===== src/rtl/bcd_arb_pkg.sv =====
// Shared types and constants for the round-robin binary-to-BCD converter.
package bcd_arb_pkg;
    typedef enum logic [1:0] {IDLE, CONV, DONE} state_t;
    localparam int          DIGIT_W     = 4;
    localparam logic [3:0]  BLANK_DIGIT = 4'hF;
endpackage


===== src/rtl/bcd_conv_arbiter_div_mod.sv =====
// Combinational divide/modulo by a constant base; used as the single shared
// divide-by-10 step of the converter.
module div_mod #(
    parameter int BASE  = 10,
    parameter int W_in  = 9,
    parameter int W_mod = 4
) (
    input  logic [W_in-1:0]  i_num,
    output logic [W_in-1:0]  o_quot,
    output logic [W_mod-1:0] o_mod
);
    logic [W_in-1:0] w_rem;

    assign o_quot = i_num / W_in'(BASE);
    assign w_rem  = i_num % W_in'(BASE);
    assign o_mod  = w_rem[W_mod-1:0];
endmodule


===== src/rtl/bcd_conv_arbiter.sv =====
// Round-robin arbiter sharing one iterative binary-to-BCD converter.
// Optional build macro BCD_ARB_BLANK_EN: leading zero digits read as 4'hF.
module bcd_conv_arbiter
    import bcd_arb_pkg::*;
#(
    parameter int N_REQ  = 4,
    parameter int W_IN   = 9,
    parameter int DIGITS = 3
) (
    input  logic                      clk,
    input  logic                      rst,
    input  logic [N_REQ-1:0]          req,
    input  logic [N_REQ*W_IN-1:0]     value,
    output logic [N_REQ-1:0]          grant,
    output logic                      busy,
    output logic                      done,
    output logic [DIGITS*DIGIT_W-1:0] digits,
    output logic                      ovf
);
    localparam int PTR_W = (N_REQ  > 1) ? $clog2(N_REQ)  : 1;
    localparam int IDX_W = (DIGITS > 1) ? $clog2(DIGITS) : 1;

    state_t r_state, w_state_nxt;

    logic [PTR_W-1:0]                     r_ptr, r_owner, w_win;
    logic [N_REQ-1:0]                     r_grant;
    logic                                 r_busy, r_done, r_ovf;
    logic [W_IN-1:0]                      r_work, w_quot, w_operand;
    logic [IDX_W-1:0]                     r_idx;
    logic [DIGITS-1:0][DIGIT_W-1:0]       r_dig, w_dig_nxt, w_out, r_digits;
    logic [DIGIT_W-1:0]                   w_rem;
    logic                                 w_last;

    div_mod #(.BASE(10), .W_in(W_IN), .W_mod(DIGIT_W)) u_div (
        .i_num  (r_work),
        .o_quot (w_quot),
        .o_mod  (w_rem)
    );

    // Scan downward so the requester closest above r_ptr wins last.
    always_comb begin
        w_win = '0;
        for (int k = N_REQ-1; k >= 0; k--) begin
            int j;
            j = int'(r_ptr) + k;
            if (j >= N_REQ) j = j - N_REQ;
            if (req[j]) w_win = PTR_W'(j);
        end
    end

    assign w_operand = value[w_win*W_IN +: W_IN];
    assign w_last    = (r_idx == IDX_W'(DIGITS-1));

    // Merge this cycle's remainder so the final digit is visible at the DONE load.
    always_comb begin
        w_dig_nxt        = r_dig;
        w_dig_nxt[r_idx] = w_rem;
    end

`ifdef BCD_ARB_BLANK_EN
    always_comb begin
        logic lead;
        lead  = 1'b1;
        w_out = w_dig_nxt;
        for (int k = DIGITS-1; k >= 1; k--) begin
            if (lead && (w_dig_nxt[k] == '0)) begin
                w_out[k] = BLANK_DIGIT;
            end else begin
                lead = 1'b0;
            end
        end
    end
`else
    assign w_out = w_dig_nxt;
`endif

    always_comb begin
        w_state_nxt = r_state;
        case (r_state)
            IDLE:    if (|req)  w_state_nxt = CONV;
            CONV:    if (w_last) w_state_nxt = DONE;
            DONE:    w_state_nxt = IDLE;
            default: w_state_nxt = IDLE;
        endcase
    end

    always_ff @(posedge clk) begin
        if (rst) r_state <= IDLE;
        else     r_state <= w_state_nxt;
    end

    always_ff @(posedge clk) begin
        if (rst) begin
            r_ptr    <= '0;
            r_owner  <= '0;
            r_grant  <= '0;
            r_busy   <= 1'b0;
            r_done   <= 1'b0;
            r_ovf    <= 1'b0;
            r_work   <= '0;
            r_idx    <= '0;
            r_dig    <= '0;
            r_digits <= '0;
        end else begin
            case (r_state)
                IDLE: begin
                    if (|req) begin
                        r_grant <= N_REQ'(1) << w_win;
                        r_owner <= w_win;
                        r_busy  <= 1'b1;
                        r_work  <= w_operand;
                        r_idx   <= '0;
                        r_dig   <= '0;
                    end
                end
                CONV: begin
                    r_dig  <= w_dig_nxt;
                    r_work <= w_quot;
                    if (w_last) begin
                        r_digits <= w_out;
                        r_ovf    <= (w_quot != '0);
                        r_done   <= 1'b1;
                    end else begin
                        r_idx <= r_idx + 1'b1;
                    end
                end
                DONE: begin
                    r_done  <= 1'b0;
                    r_grant <= '0;
                    r_busy  <= 1'b0;
                    r_ptr   <= (r_owner == PTR_W'(N_REQ-1)) ? '0 : r_owner + 1'b1;
                end
                default: ;
            endcase
        end
    end

    assign grant  = r_grant;
    assign busy   = r_busy;
    assign done   = r_done;
    assign digits = r_digits;
    assign ovf    = r_ovf;
endmodule


===== config.mk =====
export PLATFORM = asap7
export DESIGN_NAME = bcd_conv_arbiter
export DESIGN_NICKNAME = d
export VERILOG_FILES = /design/src/rtl/bcd_arb_pkg.sv /design/src/rtl/bcd_conv_arbiter_div_mod.sv /design/src/rtl/bcd_conv_arbiter.sv
export SDC_FILE = /design/constraint.sdc
export NUM_CORES = 1
export LEC_CHECK = 0
export ABC_AREA = 1
export BUFFER_PORTS_ARGS = -buffer_cell BUFx2_ASAP7_75t_R
export CORE_MARGIN = 2
export CORE_UTILIZATION = 30
export CORNER = BC
export DETAILED_ROUTE_END_ITERATION = 7
export PLACE_DENSITY = 0.6
export SLEW_MARGIN = 20
export SYNTH_ARGS = -nofsm -noshare
export SYNTH_HDL_FRONTEND = slang
export SYNTH_SLANG_ARGS = --single-unit

===== constraint.sdc =====
# times in ps, capacitances in fF
create_clock -name clk -period 345 [get_ports clk]
set_input_delay 69 -clock clk [delete_from_list [all_inputs] [get_ports clk]]
set_output_delay 69 -clock clk [all_outputs]
set_load 2 [all_outputs]

; Yosys cells after proc, flatten, opt, wreduce, memory -nomap -nowiden
; Index checks and enable logic that the tools add are counted.
[word_totals]
ff_bits = 48
in_bits = 42
word_cells = 100
[classes]
addsub = 9
mul = 1
div = 2
n_lt_le_gt_ge = 10
eq_ne = 7
shift = 2
muxes = 40
n_reduce_logical = 14
[ops]
columns = operator, n
row1 = $lt A32 B4 Y1 const B, 4
row2 = $mux W32, 4
row3 = $shiftx A36 B7 Y9, 1
row4 = $pmux W12 S2, 1
row5 = $mux W2, 9
row6 = $pmux W9 S2, 1
row7 = $bwmux W12, 1
row8 = $mux W12, 1
row9 = $reduce_and A2 Y1, 6
row10 = $sub A3 B3 Y4 const B, 3
row11 = $mux W1, 10
row12 = $div A9 B4 Y9 const B, 1
row13 = $ge A3 B3 Y1 const B, 3
row14 = $mod A9 B4 Y9 const B, 1
row15 = $mux W9, 1
row16 = $reduce_bool A9 Y1, 1
row17 = $bmux W1 S2, 4
row18 = $demux W4 S2, 1
row19 = $mux W4, 2
row20 = $pmux W2 S2, 2
row21 = $pmux W4 S2, 1
row22 = $add A2 B2 Y3 const B, 2
row23 = $eq A2 B2 Y1 const B, 3
row24 = $mul A2 B4 Y6 const B, 1
row25 = other kinds (15), 21

; Depth between registers and ports, before layout
; Gate-level depths: netlist (run 1).
[logic_depth]
word_depth = 14
depth_mapped = 22

; By module
; Synthesis (run 1) repeated with hierarchy kept, for this count alone.
[unflattened]
hier_cells = 508
area_unflattened_um2 = 56.031
[by_module_without_submodules]
columns = mod, n_inst, cells_each, area_per_inst_um2, seq_area_each_um2
row1 = bcd_conv_arbiter, 1, 402, 44.586, 12.830
row2 = div_mod, 1, 106, 11.445, 0.000

; Worst setup path after synthesis (run 1)
; No wires, ideal clock.
[synth_path]
kind = reg-to-reg
start = reg r_work[8]
end = reg r_digits, in the netlist digits[6]
setup_ps = 11.0
arrival_ps = 347.6
required_ps = 334.0
path_slack_ps = -13.6
stages_incl_launch_ff = 20
synth_period_minus_slack_ps = 358.6
path_cell_list = DFFHQNx1 > INVx3 > AO21x2 > OAI21x1 > XOR2x2 > NOR2x2 > OAI21x1 > NAND2x2 > NAND3x1 > AOI21x1 > XOR2x2 > OAI21x1 > INVx2 > NAND2x2 > NAND2x2 > NAND2x2 > NAND2x1 > AOI21x1 > OAI21x1 > OAI21x1
[synth_between]
elab_chain_cells = 2
[synth_rtl]
columns = element, line
row1 = "start, declared", bcd_conv_arbiter.sv:28  ; logic [W_IN-1:0] r_work, w_quot, w_operand;
row2 = "start signal, assigned", bcd_conv_arbiter.sv:111  ; r_work <= w_operand;
row3 = "start signal, assigned", bcd_conv_arbiter.sv:118  ; r_work <= w_quot;
row4 = $mod A9 B4 Y9, bcd_conv_arbiter_div_mod.sv:15  ; assign w_rem = i_num % W_in'(BASE);
row5 = $bwmux W12, bcd_conv_arbiter.sv:57  ; w_dig_nxt[r_idx] = w_rem;
row6 = "end signal, assigned", bcd_conv_arbiter.sv:120  ; r_digits <= w_out;
row7 = "end, declared", bcd_conv_arbiter.sv:30  ; logic [DIGITS-1:0][DIGIT_W-1:0] r_dig, w_dig_nxt, w_out, r_digits;
; Every way passes these cells.
; A chain may end at the register's enable or synchronous reset.

; Worst setup path after layout (run 1)
[layout_path]
start = reg r_work[6]
end = reg r_dig[7] (netlist bit)
[layout_between]
elab_chain_cells = 3
[layout_rtl]
columns = element, line
row1 = $mod A9 B4 Y9, bcd_conv_arbiter_div_mod.sv:15
row2 = $bwmux W12, bcd_conv_arbiter.sv:57
row3 = $pmux W12 S2, bcd_conv_arbiter.sv:105  ; case (r_state)
row4 = "end signal, assigned", bcd_conv_arbiter.sv:117  ; r_dig <= w_dig_nxt;
row5 = "end, declared", bcd_conv_arbiter.sv:30
; Every way passes these cells.

==> flow_metrics.py, run 1 <==
metrics = {
    "outcome": {
        "outcome": "complete, but fails checks",
        "violations": "negative setup slack",
    },
    "routing": {
        "firstDrtPassIters": 2,
        "via_per_inst": 6.14,
        "wl_per_cell_um": 1.80,
        "initialDrtViolationCount": 78,
        "drt_wl_total_um": 1040,
        "ant_nets": 0,
        "drc": 0,
        "vias": 3549,
    },
    "clock_network": {
        "clkLatencyLatePin_ps": 43,
        "cts_max_level": 2,
        "clkSlewWorstSetupHoldPaths_ps": 21,
        "cts-root-buf": "BUFx4",
        "holdBufCountCts": 0,
        "cts_sinks": 44,
        "cts_made_buffers": 5,
        "clockBufferDepth": 2,
        "tritoncts": "done",
    },
    "pwr": {
        "power_density_nw_per_um2": 13700,
        "switching_share_pct": 39.0,
        "p_int_uw": 479,
        "vdd_drop_max_mv": 3.19,
        "p_clk_share_pct": 16.1,
        "net-switching-power_uw": 307,
        "p_leak_uw": 0.0359,
        "p_seq_share_pct": 28.8,
        "p_comb_share_pct": 55.1,
    },
    "timing": {
        "finClkSkew_ps": 3.10,
        "min_period_ps": 363,
        "fmax_mhz": 2750,
        "rsz0062_at_grt": "yes",
        "final_critical_path_setup_slack_ps": -18.2,
        "max_slew.worst_pin.slew_ps": 73.7,
        "drv_slew": 0,
        "post-route-period-util_pct": 105,
        "slew_headroom_pct": 77.0,
        "setup_viol": 14,
        "hold_viol_final": 0,
    },
    "global_route": {
        "grt_max_degree": 24,
        "grt.busiest_layer": "M2",
        "grt_pass1_wl_um": 1650,
        "use_m3_pct": 9.46,
        "grt_util_m2_pct": 9.88,
        "grt_overflow": 0,
        "grtUsagem4_pct": 2.05,
        "track_usage_pct": 4.77,
        "grt_pass1_vias": 3457,
    },
    "yosys": {
        "ys.warnings.count": 1,
        "synth_area_um2": 45.2,
        "async_flop_share_pct": 0,
        "syn_nets": 422,
        "synth_comb_area_leader": "compound AO/OA/AOI/OAI gates",
        "synth_top_area_share_pct": 28.4,
        "synth.avg_cell_area_um2": 0.119,
        "synth_most_common_cell": "INVx1",
        "yosysTopAreaCell": "DFFHQNx1",
        "synth_compound_area_share_pct": 34.0,
        "ys_types": 34,
        "ys_seq_area_share_pct": 28.4,
        "synth-simple-area-share_pct": 25.3,
        "synth_cells": 380,
        "synth_seq_cells": 44,
        "synth_adder_area_share_pct": 0,
        "synth_area_leaders": "DFFHQNx1, NOR2x1, AO21x1",
        "ys.flop_type": "DFFHQNx1",
        "synth_common_cells": "INVx1, DFFHQNx1, NOR2x1",
        "synth_xor_area_share_pct": 3.64,
    },
    "finish": {
        "post-route-util_pct": 39.5,
        "fin_cells": 578,
        "multi_input_area_um2": 28.7,
        "n_fill_cell": 758,
        "areaGrowthSynthToFinish_pct": 26.6,
        "nets": 531,
        "drive_gt1_share_pct": 42.7,
        "ff_latch_area_um2": 12.8,
        "antenna_cells": 0,
    },
    "job": {
        "max_cap_violations": 0,
    },
    "placed_design": {
        "pre_cts_ws_ps": -21.5,
        "port_buffers": 60,
        "place_hpwl_um": 827,
        "gp_congestion": 0.550,
        "place_inst": 551,
    },
    "floorplanning": {
        "die_area_um2": 265,
        "core_area_um2": 145,
        "die_x_um": 16.3,
        "pin_count": 61,
        "die_h_um": 16.3,
        "fp-row-count": 44,
        "start_util_pct": 31.2,
    },
    "setup_path": {
        "path_cells": "BUFx3 -> OAI21x1 -> AOI21x1 -> OAI21x1 -> BUFx3 -> AOI21x1 -> NOR2x2 -> NAND2x1 -> NOR2x1 -> INVx2 -> NAND3x1 -> AOI21x1 -> XOR2x2 -> OAI21x1 -> INVx2 -> NAND2x2 -> BUFx3 -> AOI21x1 -> NOR2x1 -> OAI21x1 -> NAND3x1 -> AOI21x1",
        "crit_type": "reg2reg",
        "slowest_stage": "DFFHQNx1",
        "cp-start-kind": "register",
        "critPathMaxStageDelay_ps": 46,
        "crit_top_cell": "AOI21x1",
        "required_ps": 376,
        "cp_max_fo": 5,
        "critPathCaptureType": "register",
        "cp_data_arrival_time_ps": 394,
    },
    "hold_path": {
        "hold_path_class": "reg2reg",
    },
}
[metal layers]
metal	wire, um	vias to the layer above
M7	0	-
M6	0	0
M5	56	0
M4	81	53
M3	501	141
M2	402	1870
M1	-	1485
[final timing paths]
path | cells past startpoint | from | end | slack [ps]
max reg2reg | 22 | r_work[6] | r_dig[7] | -18
max | 22 | r_work[6] | r_dig[7] | -18
min | 1 | digits[2] | digits[2] | 36
min reg2reg | 1 | digits[2] | digits[2] | 36
[metrics by stage]
step	hold WS (ps)	total power [uW]	TNS, ps	area, um2
global route	37.8	814	-349	57.3
floorplan	34.0	538	-127	45.2
CTS	36.0	776	-183	56.7
detailed placement	35.8	623	-229	54.3
finish	35.6	786	-174	57.3
global placement	35.3	621	-130	54.3
[final cells by class]
class | count | area share (%)
multi-input cells | 259 | 50.1
flip-flops and latches | 44 | 22.4
repair buffers | 114 | 16.2
inverters | 65 | 5.22
well taps | 88 | 4.48
clock buffers | 7 | 1.43
clock inverters | 1 | 0.127
[power groups by stage]
stage	Clock [uW]	Combinational, uW	Sequential (uW)
2_1_floorplan	0	308	230
3_3_place_gp	0	388	234
3_5_place_dp	0	390	234
4_1_cts	129	421	226
5_1_grt	135	452	227
6_report	126	433	226
[worst max-delay path: cells and delay by family (launching register included)]
kind | cells | cell delay [ps]
AOI/OAI and AO/OA | 9 | 113
and+or+nand+nor | 7 | 83
buffers and inverters | 5 | 70
DFF | 1 | 46
xor gates and xnor gates | 1 | 34
[cells by family (layout without fill, tap and decap cells)]
kind of cell,after synthesis,in the layout
flip-flops,44,44
XOR/XNOR,10,10
buffers and inverters,77,187
AO/OA/AOI/OAI,135,135
AND/OR/NAND/NOR,114,114
[flip-flops by register name, summed over array words and instances, names as in the netlist]
| signal | count |
|---|---|
| digits | 12 |
| r_work | 9 |
| r_dig | 8 |
| grant | 4 |
| r_idx | 2 |
| r_owner | 2 |
| r_ptr | 2 |
| r_state | 2 |
| busy | 1 |
| done | 1 |
| ovf | 1 |
[timing repair]
action / in CTS / in global routing
setup buffers: 13 / 6
pin swaps: 27 / 16
gates cloned: 0 / 0
endpoints found under the setup margin: 14 / 14
gates resized for setup: 6 / 0
[placed cells by master, fill, tap and decap left out, types with 4 or more instances in the layout]
cell type   n
OAI21x1    21
OA21x2     22
AO32x1      7
AO221x1     6
AOI21x1    22
BUFx3      51
AO21x1     31
NOR2x1     33
XOR2x2      6
AND2x2     22
INVx1      56
AOI211x1    4
AO22x1     15
NAND3x1     7
INVx2       8
NOR2x2      5
NAND2x2    11
BUFx4       5
DFFHQNx1   43
NAND2x1    21
BUFx2      61
AND3x1      5
Note: power is estimated with default switching activity, not from simulation.
==> run 2, diff against run 1 <==
Settings changed: MAX_ROUTING_LAYER set to M5, PLACE_DENSITY 0.6 to 0.59.
Clock period 345 ps to 450 ps, I/O delays scaled along.
==> run 2 against run 1 <==
Against the previous run:
- the run now ends clean
- cell area shrank 9.3%
- wire length down 5.6%
- utilization fell by 3.7 points
- worst hold slack got worse by 0.087 ps
- worst setup slack better by 82 ps
- die area stayed put
- clock power is 37% lower
- sequential power fell by 23%
- critical path depth shrank 2
- critical path type unchanged
- critical endpoint is now r_dig[6]
- largest cell class unchanged
- largest power group unchanged
==> flow_metrics.py, run 2 (synthesis gave the netlist of run 1 again) <==
metrics = {
    "routing": {
        "wl_m4_um": 79,
        "via_per_inst": 6.42,
        "drc": 0,
        "initialDrtViolationCount": 88,
        "wl_m2_um": 377,
        "drt_wl_total_um": 983,
        "firstDrtPassIters": 3,
        "m3WireLength_um": 442,
        "ant_nets": 0,
        "wl_per_cell_um": 1.88,
        "vias": 3365,
    },
    "floorplanning": {
        "die_area_um2": 265,
        "fp-row-count": 44,
        "core_area_um2": 145,
        "pin_count": 61,
        "die_h_um": 16.3,
        "start_util_pct": 31.2,
        "die_x_um": 16.3,
    },
    "timing": {
        "min_period_ps": 386,
        "hold_viol_final": 0,
        "rsz0062_at_grt": "no",
        "setup_viol": 0,
        "finalSetupTns_ps": 0,
        "final_critical_path_setup_slack_ps": 64.1,
        "post-route-period-util_pct": 85.7,
        "finClkSkew_ps": 3.06,
        "drv_slew": 0,
        "fmax_mhz": 2590,
        "max_slew.worst_pin.slew_ps": 127,
        "slew_headroom_pct": 60.2,
    },
    "finish": {
        "largest_reg_flops": 12,
        "fin_area_um2": 52.0,
        "areaGrowthSynthToFinish_pct": 14.9,
        "antenna_cells": 0,
        "final_cell_mix": "BUFx2, INVx1, DFFHQNx1",
        "drive_gt1_share_pct": 34.2,
        "nets": 478,
        "final_common_cell": "BUFx2",
    },
    "setup_path": {
        "crit_top_cell": "NAND2x2",
        "required_ps": 481,
        "crit_start": "r_work[8]",
        "crit_family": "compound AO/OA/AOI/OAI gates",
        "slowest_stage": "DFFHQNx1",
        "path_buf_inv": 2,
        "cp_max_fo": 6,
        "r2r-start": "r_work[8]",
        "critPathMaxStageDelay_ps": 53,
        "cp-start-kind": "register",
        "cp_data_arrival_time_ps": 417,
        "path_cells": "INVx3 -> AO21x2 -> OAI21x1 -> XOR2x2 -> NOR2x2 -> OAI21x1 -> NAND2x2 -> NAND3x1 -> AOI21x1 -> NAND2x1 -> NAND2x2 -> OAI21x1 -> INVx2 -> NAND2x2 -> NAND2x2 -> NAND2x2 -> NAND2x1 -> AOI21x1 -> OAI21x1 -> AOI21x1",
        "crit_type": "reg2reg",
        "critPathCaptureType": "register",
        "r2r_slack_ps": 64,
    },
    "pwr": {
        "fin_total_pwr_uw": 511,
        "power_density_nw_per_um2": 9830,
        "p_leak_uw": 0.0304,
        "vdd_drop_max_mv": 2.14,
    },
    "global_route": {
        "grt_pass1_wl_um": 1570,
        "grt_max_degree": 20,
        "grt_overflow": 0,
        "track_usage_pct": 5.89,
        "grt_pass1_vias": 3298,
    },
    "placed_design": {
        "gp_congestion": 0.608,
        "dpl_cell_area_um2": 51.3,
        "pre_cts_ws_ps": 69.8,
        "port_buffers": 60,
        "place_hpwl_um": 793,
    },
    "clock_network": {
        "tritoncts": "done",
        "postCtsSetupRepairBufs": 0,
        "cts_max_level": 2,
        "cts_sinks": 44,
        "clkLatencyLatePin_ps": 43,
        "cts-root-buf": "BUFx4",
        "clkSlewWorstSetupHoldPaths_ps": 20,
        "cts_resized": 0,
        "clockBufferDepth": 2,
        "holdBufCountCts": 0,
        "cts_made_buffers": 5,
    },
    "outcome": {
        "outcome": "finished, final reports clean",
    },
    "hold_path": {
        "hold_path_class": "reg2reg",
        "min_from": "digits[6]",
    },
    "job": {
        "max_cap_violations": 0,
    },
}
==> run 2: cell count changes in the layout (fill, tap and decap cells not counted), sizes merged <==
cell / delta
INV: +1
BUF: -55
==> run 2: cell type report <==
type	instances	area, um2
clock inverter	2	0.146
tap	88	2.57
sequential	44	12.8
clock buffer	5	0.510
multi-input combinational	259	28.5
inverter	65	2.97
fill	712	93.0
timing repair buffer	61	4.46
==> run 2: stage by stage <==
stage          std cells  utilization (%)  hold WS, ps
2_1_floorplan        380                -         34.0
3_3_place_gp         517             35.4         35.0
3_5_place_dp         517             35.4         35.6
4_1_cts              524             35.8         35.7
5_1_grt              524             35.8         37.6
6_report             524             35.8         35.5
==> run 2: layer usage <==
| layer | GRT usage, % | vias to the layer above | part of all wire (%) |
|---|---|---|---|
| M7 | - | - | 0 |
| M6 | - | 0 | 0 |
| M5 | 2.59 | 0 | 8.4 |
| M4 | 1.63 | 62 | 8.0 |
| M3 | 8.42 | 153 | 45 |
| M2 | 9.56 | 1772 | 38 |
| M1 | - | 1378 | - |
==> run 2: path summary, 6_finish.rpt <==
path	end	cells after the start
max	r_dig[6]	20
min	digits[6]	1
max reg2reg	r_dig[6]	20
min reg2reg	digits[6]	1
==> run 2: power breakdown <==
group	internal (uW)	switching, uW
Clock	29.2	49.9
Sequential	162	12.5
Combinational	105	152
==> run 3, diff against run 2 <==
Settings changed: ABC_AREA 1 to unset.
Clock period 450 ps to 380 ps, I/O delays scaled along.
==> run 3 against run 2 <==
Against the previous run:
- first-iteration DRC count rose by 50%
- sequential share of layout area shrank 0.20 points
- via count grew 6.4%
- largest cell class unchanged
==> flow_metrics.py, run 3 <==
metrics = {
    "setup_path": {
        "critPathCaptureType": "register",
        "cp-start-kind": "register",
        "cp_max_fo": 13,
        "r2r_slack_ps": 73,
        "rr_worst_depth": 8,
        "r2r-start": "r_work[3]",
        "cp_data_arrival_time_ps": 344,
        "timing.rr.end": "r_dig[5]",
        "crit_type": "reg2reg",
        "required_ps": 417,
    },
    "finish": {
        "n_fill_cell": 727,
        "fin_area_um2": 52.4,
        "areaGrowthSynthToFinish_pct": 12.2,
        "largest_reg_flops": 12,
        "nets": 485,
        "ff_latch_area_um2": 12.8,
        "final_common_cell": "BUFx2",
        "drive_gt1_share_pct": 40.3,
        "antenna_cells": 0,
        "final_cell_mix": "BUFx2, INVx1, DFFHQNx1",
        "multi_input_area_um2": 28.5,
        "fin_cells": 534,
    },
    "clock_network": {
        "clockBufferDepth": 2,
        "tritoncts": "done",
        "holdBufCountCts": 0,
        "postCtsSetupRepairBufs": 0,
        "clkSlewWorstSetupHoldPaths_ps": 18,
        "cts_sinks": 44,
        "clkLatencyLatePin_ps": 44,
        "cts-root-buf": "BUFx4",
        "cts_resized": 0,
        "cts_made_buffers": 5,
        "cts_max_level": 2,
    },
    "timing": {
        "fmax_mhz": 3250,
        "drv_slew": 0,
        "rsz0062_at_grt": "no",
        "setup_viol": 0,
        "slew_headroom_pct": 69.6,
        "post-route-period-util_pct": 80.9,
        "max_slew.worst_pin.slew_ps": 97.3,
        "hold_viol_final": 0,
        "min_period_ps": 307,
        "finalSetupTns_ps": 0,
        "finClkSkew_ps": 2.03,
    },
    "placed_design": {
        "place_hpwl_um": 791,
        "port_buffers": 60,
        "dpl_cell_area_um2": 51.6,
        "gp_congestion": 0.632,
        "place_inst": 526,
    },
    "hold_path": {
        "min_path_cells": 1,
        "whs_endpoint": "ovf",
        "hold_path_class": "reg2reg",
        "min_from": "ovf",
    },
    "routing": {
        "initialDrtViolationCount": 132,
        "via_per_inst": 6.71,
        "drt_wl_total_um": 1010,
        "drc": 0,
        "ant_nets": 0,
        "wl_per_cell_um": 1.90,
        "vias": 3581,
        "firstDrtPassIters": 4,
    },
    "global_route": {
        "track_usage_pct": 5.89,
        "grt_max_degree": 32,
        "grt_pass1_vias": 3220,
        "grt_overflow": 0,
        "grt_pass1_wl_um": 1590,
    },
    "yosys": {
        "yosysTopAreaCell": "DFFHQNx1",
        "synth_common_cells": "INVx1, DFFHQNx1, NAND2x1",
        "synth_area_leaders": "DFFHQNx1, OA211x2, NAND2x1",
        "synth.avg_cell_area_um2": 0.116,
        "ys_types": 39,
        "async_flop_share_pct": 0,
        "ys.flop_type": "DFFHQNx1",
        "synth_top_area_share_pct": 27.5,
        "synth_cells": 401,
        "synth_seq_cells": 44,
        "synth_area_um2": 46.7,
        "synth_most_common_cell": "INVx1",
        "ys.warnings.count": 1,
        "syn_nets": 443,
        "ys_seq_area_share_pct": 27.5,
    },
    "floorplanning": {
        "die_area_um2": 271,
        "core_area_um2": 151,
        "fp-row-count": 45,
        "pin_count": 61,
        "start_util_pct": 30.9,
        "die_h_um": 16.5,
        "die_x_um": 16.5,
    },
    "pwr": {
        "p_leak_uw": 0.0326,
        "fin_total_pwr_uw": 502,
        "power_density_nw_per_um2": 9580,
        "vdd_drop_max_mv": 1.90,
    },
    "outcome": {
        "outcome": "finished, final reports clean",
    },
    "job": {
        "max_cap_violations": 0,
    },
}
==> run 3: cell count changes after synthesis, sizes merged, moves of 17 or more <==
| cell | previous run | this run |
|---|---|---|
| OR3 | 1 | 28 |
| NOR2 | 38 | 15 |
| BUF | 12 | 31 |
| OA211 | 2 | 38 |
| OAI21 | 21 | 4 |
==> run 3: area by class of cell <==
type	instances	share of cell area, %
Tap cell	90	5.01
Timing Repair Buffer	66	9.46
Inverter	60	5.15
Sequential cell	44	24.5
Multi-Input combinational cell	266	54.4
Clock buffer	8	1.48
==> run 3: power by group <==
part           switching (uW)  leakage (uW)  internal (uW)
sequential               16.8       0.00719            190
clock                    56.9      0.000554           44.6
combinational            99.5        0.0249           94.1
total                     173        0.0326            328
==> run 3: stage by stage <==
stage          utilization, %  worst slack, ps  hold WS [ps]
6_report                 34.7             72.7          45.0
5_1_grt                  34.7             61.0          47.2
4_1_cts                  34.7             77.4          44.7
3_5_place_dp             34.2             73.8          44.5
3_3_place_gp             34.2             78.1          43.4
2_1_floorplan               -              124          40.7
==> run 3: worst max path at each step <==
stage	endpoint	from	slack (ps)	depth (start not counted)
finish	r_dig[5]	r_work[3]	73	8
global route	r_dig[5]	r_work[3]	61	8
CTS	r_dig[5]	r_work[3]	77	8
detailed placement	r_dig[5]	r_work[3]	74	8
global placement	r_dig[5]	r_work[3]	78	8
floorplan	r_work[1]	req[1]	124	9
==> run 3: critical path, stage by stage, from the launching register on <==
cell	delay, ps
DFFHQNx1	65
INVx1	44
OA211x2	46
OA31x2	17
AO221x1	36
NAND2x1	26
AND3x1	21
OA21x2	19
OA31x2	23
==> run 3: cells by family after synthesis <==
group / synth area share [%]
buf+inv: 11.5
compound gates: 33.9
fa+ha+maj: 0.843
simple gates: 24.2
flops: 27.5
xor+xnor: 2.06
==> run 3: per-layer routing <==
layer | up-vias | GRT usage, % | routed length [um]
M3 | 169 | 7.82 | 439
M4 | 34 | 2.95 | 114
M7 | - | - | 0
M6 | 0 | - | 0
M1 | 1477 | - | -
M5 | 0 | 1.26 | 36
M2 | 1901 | 10.2 | 422
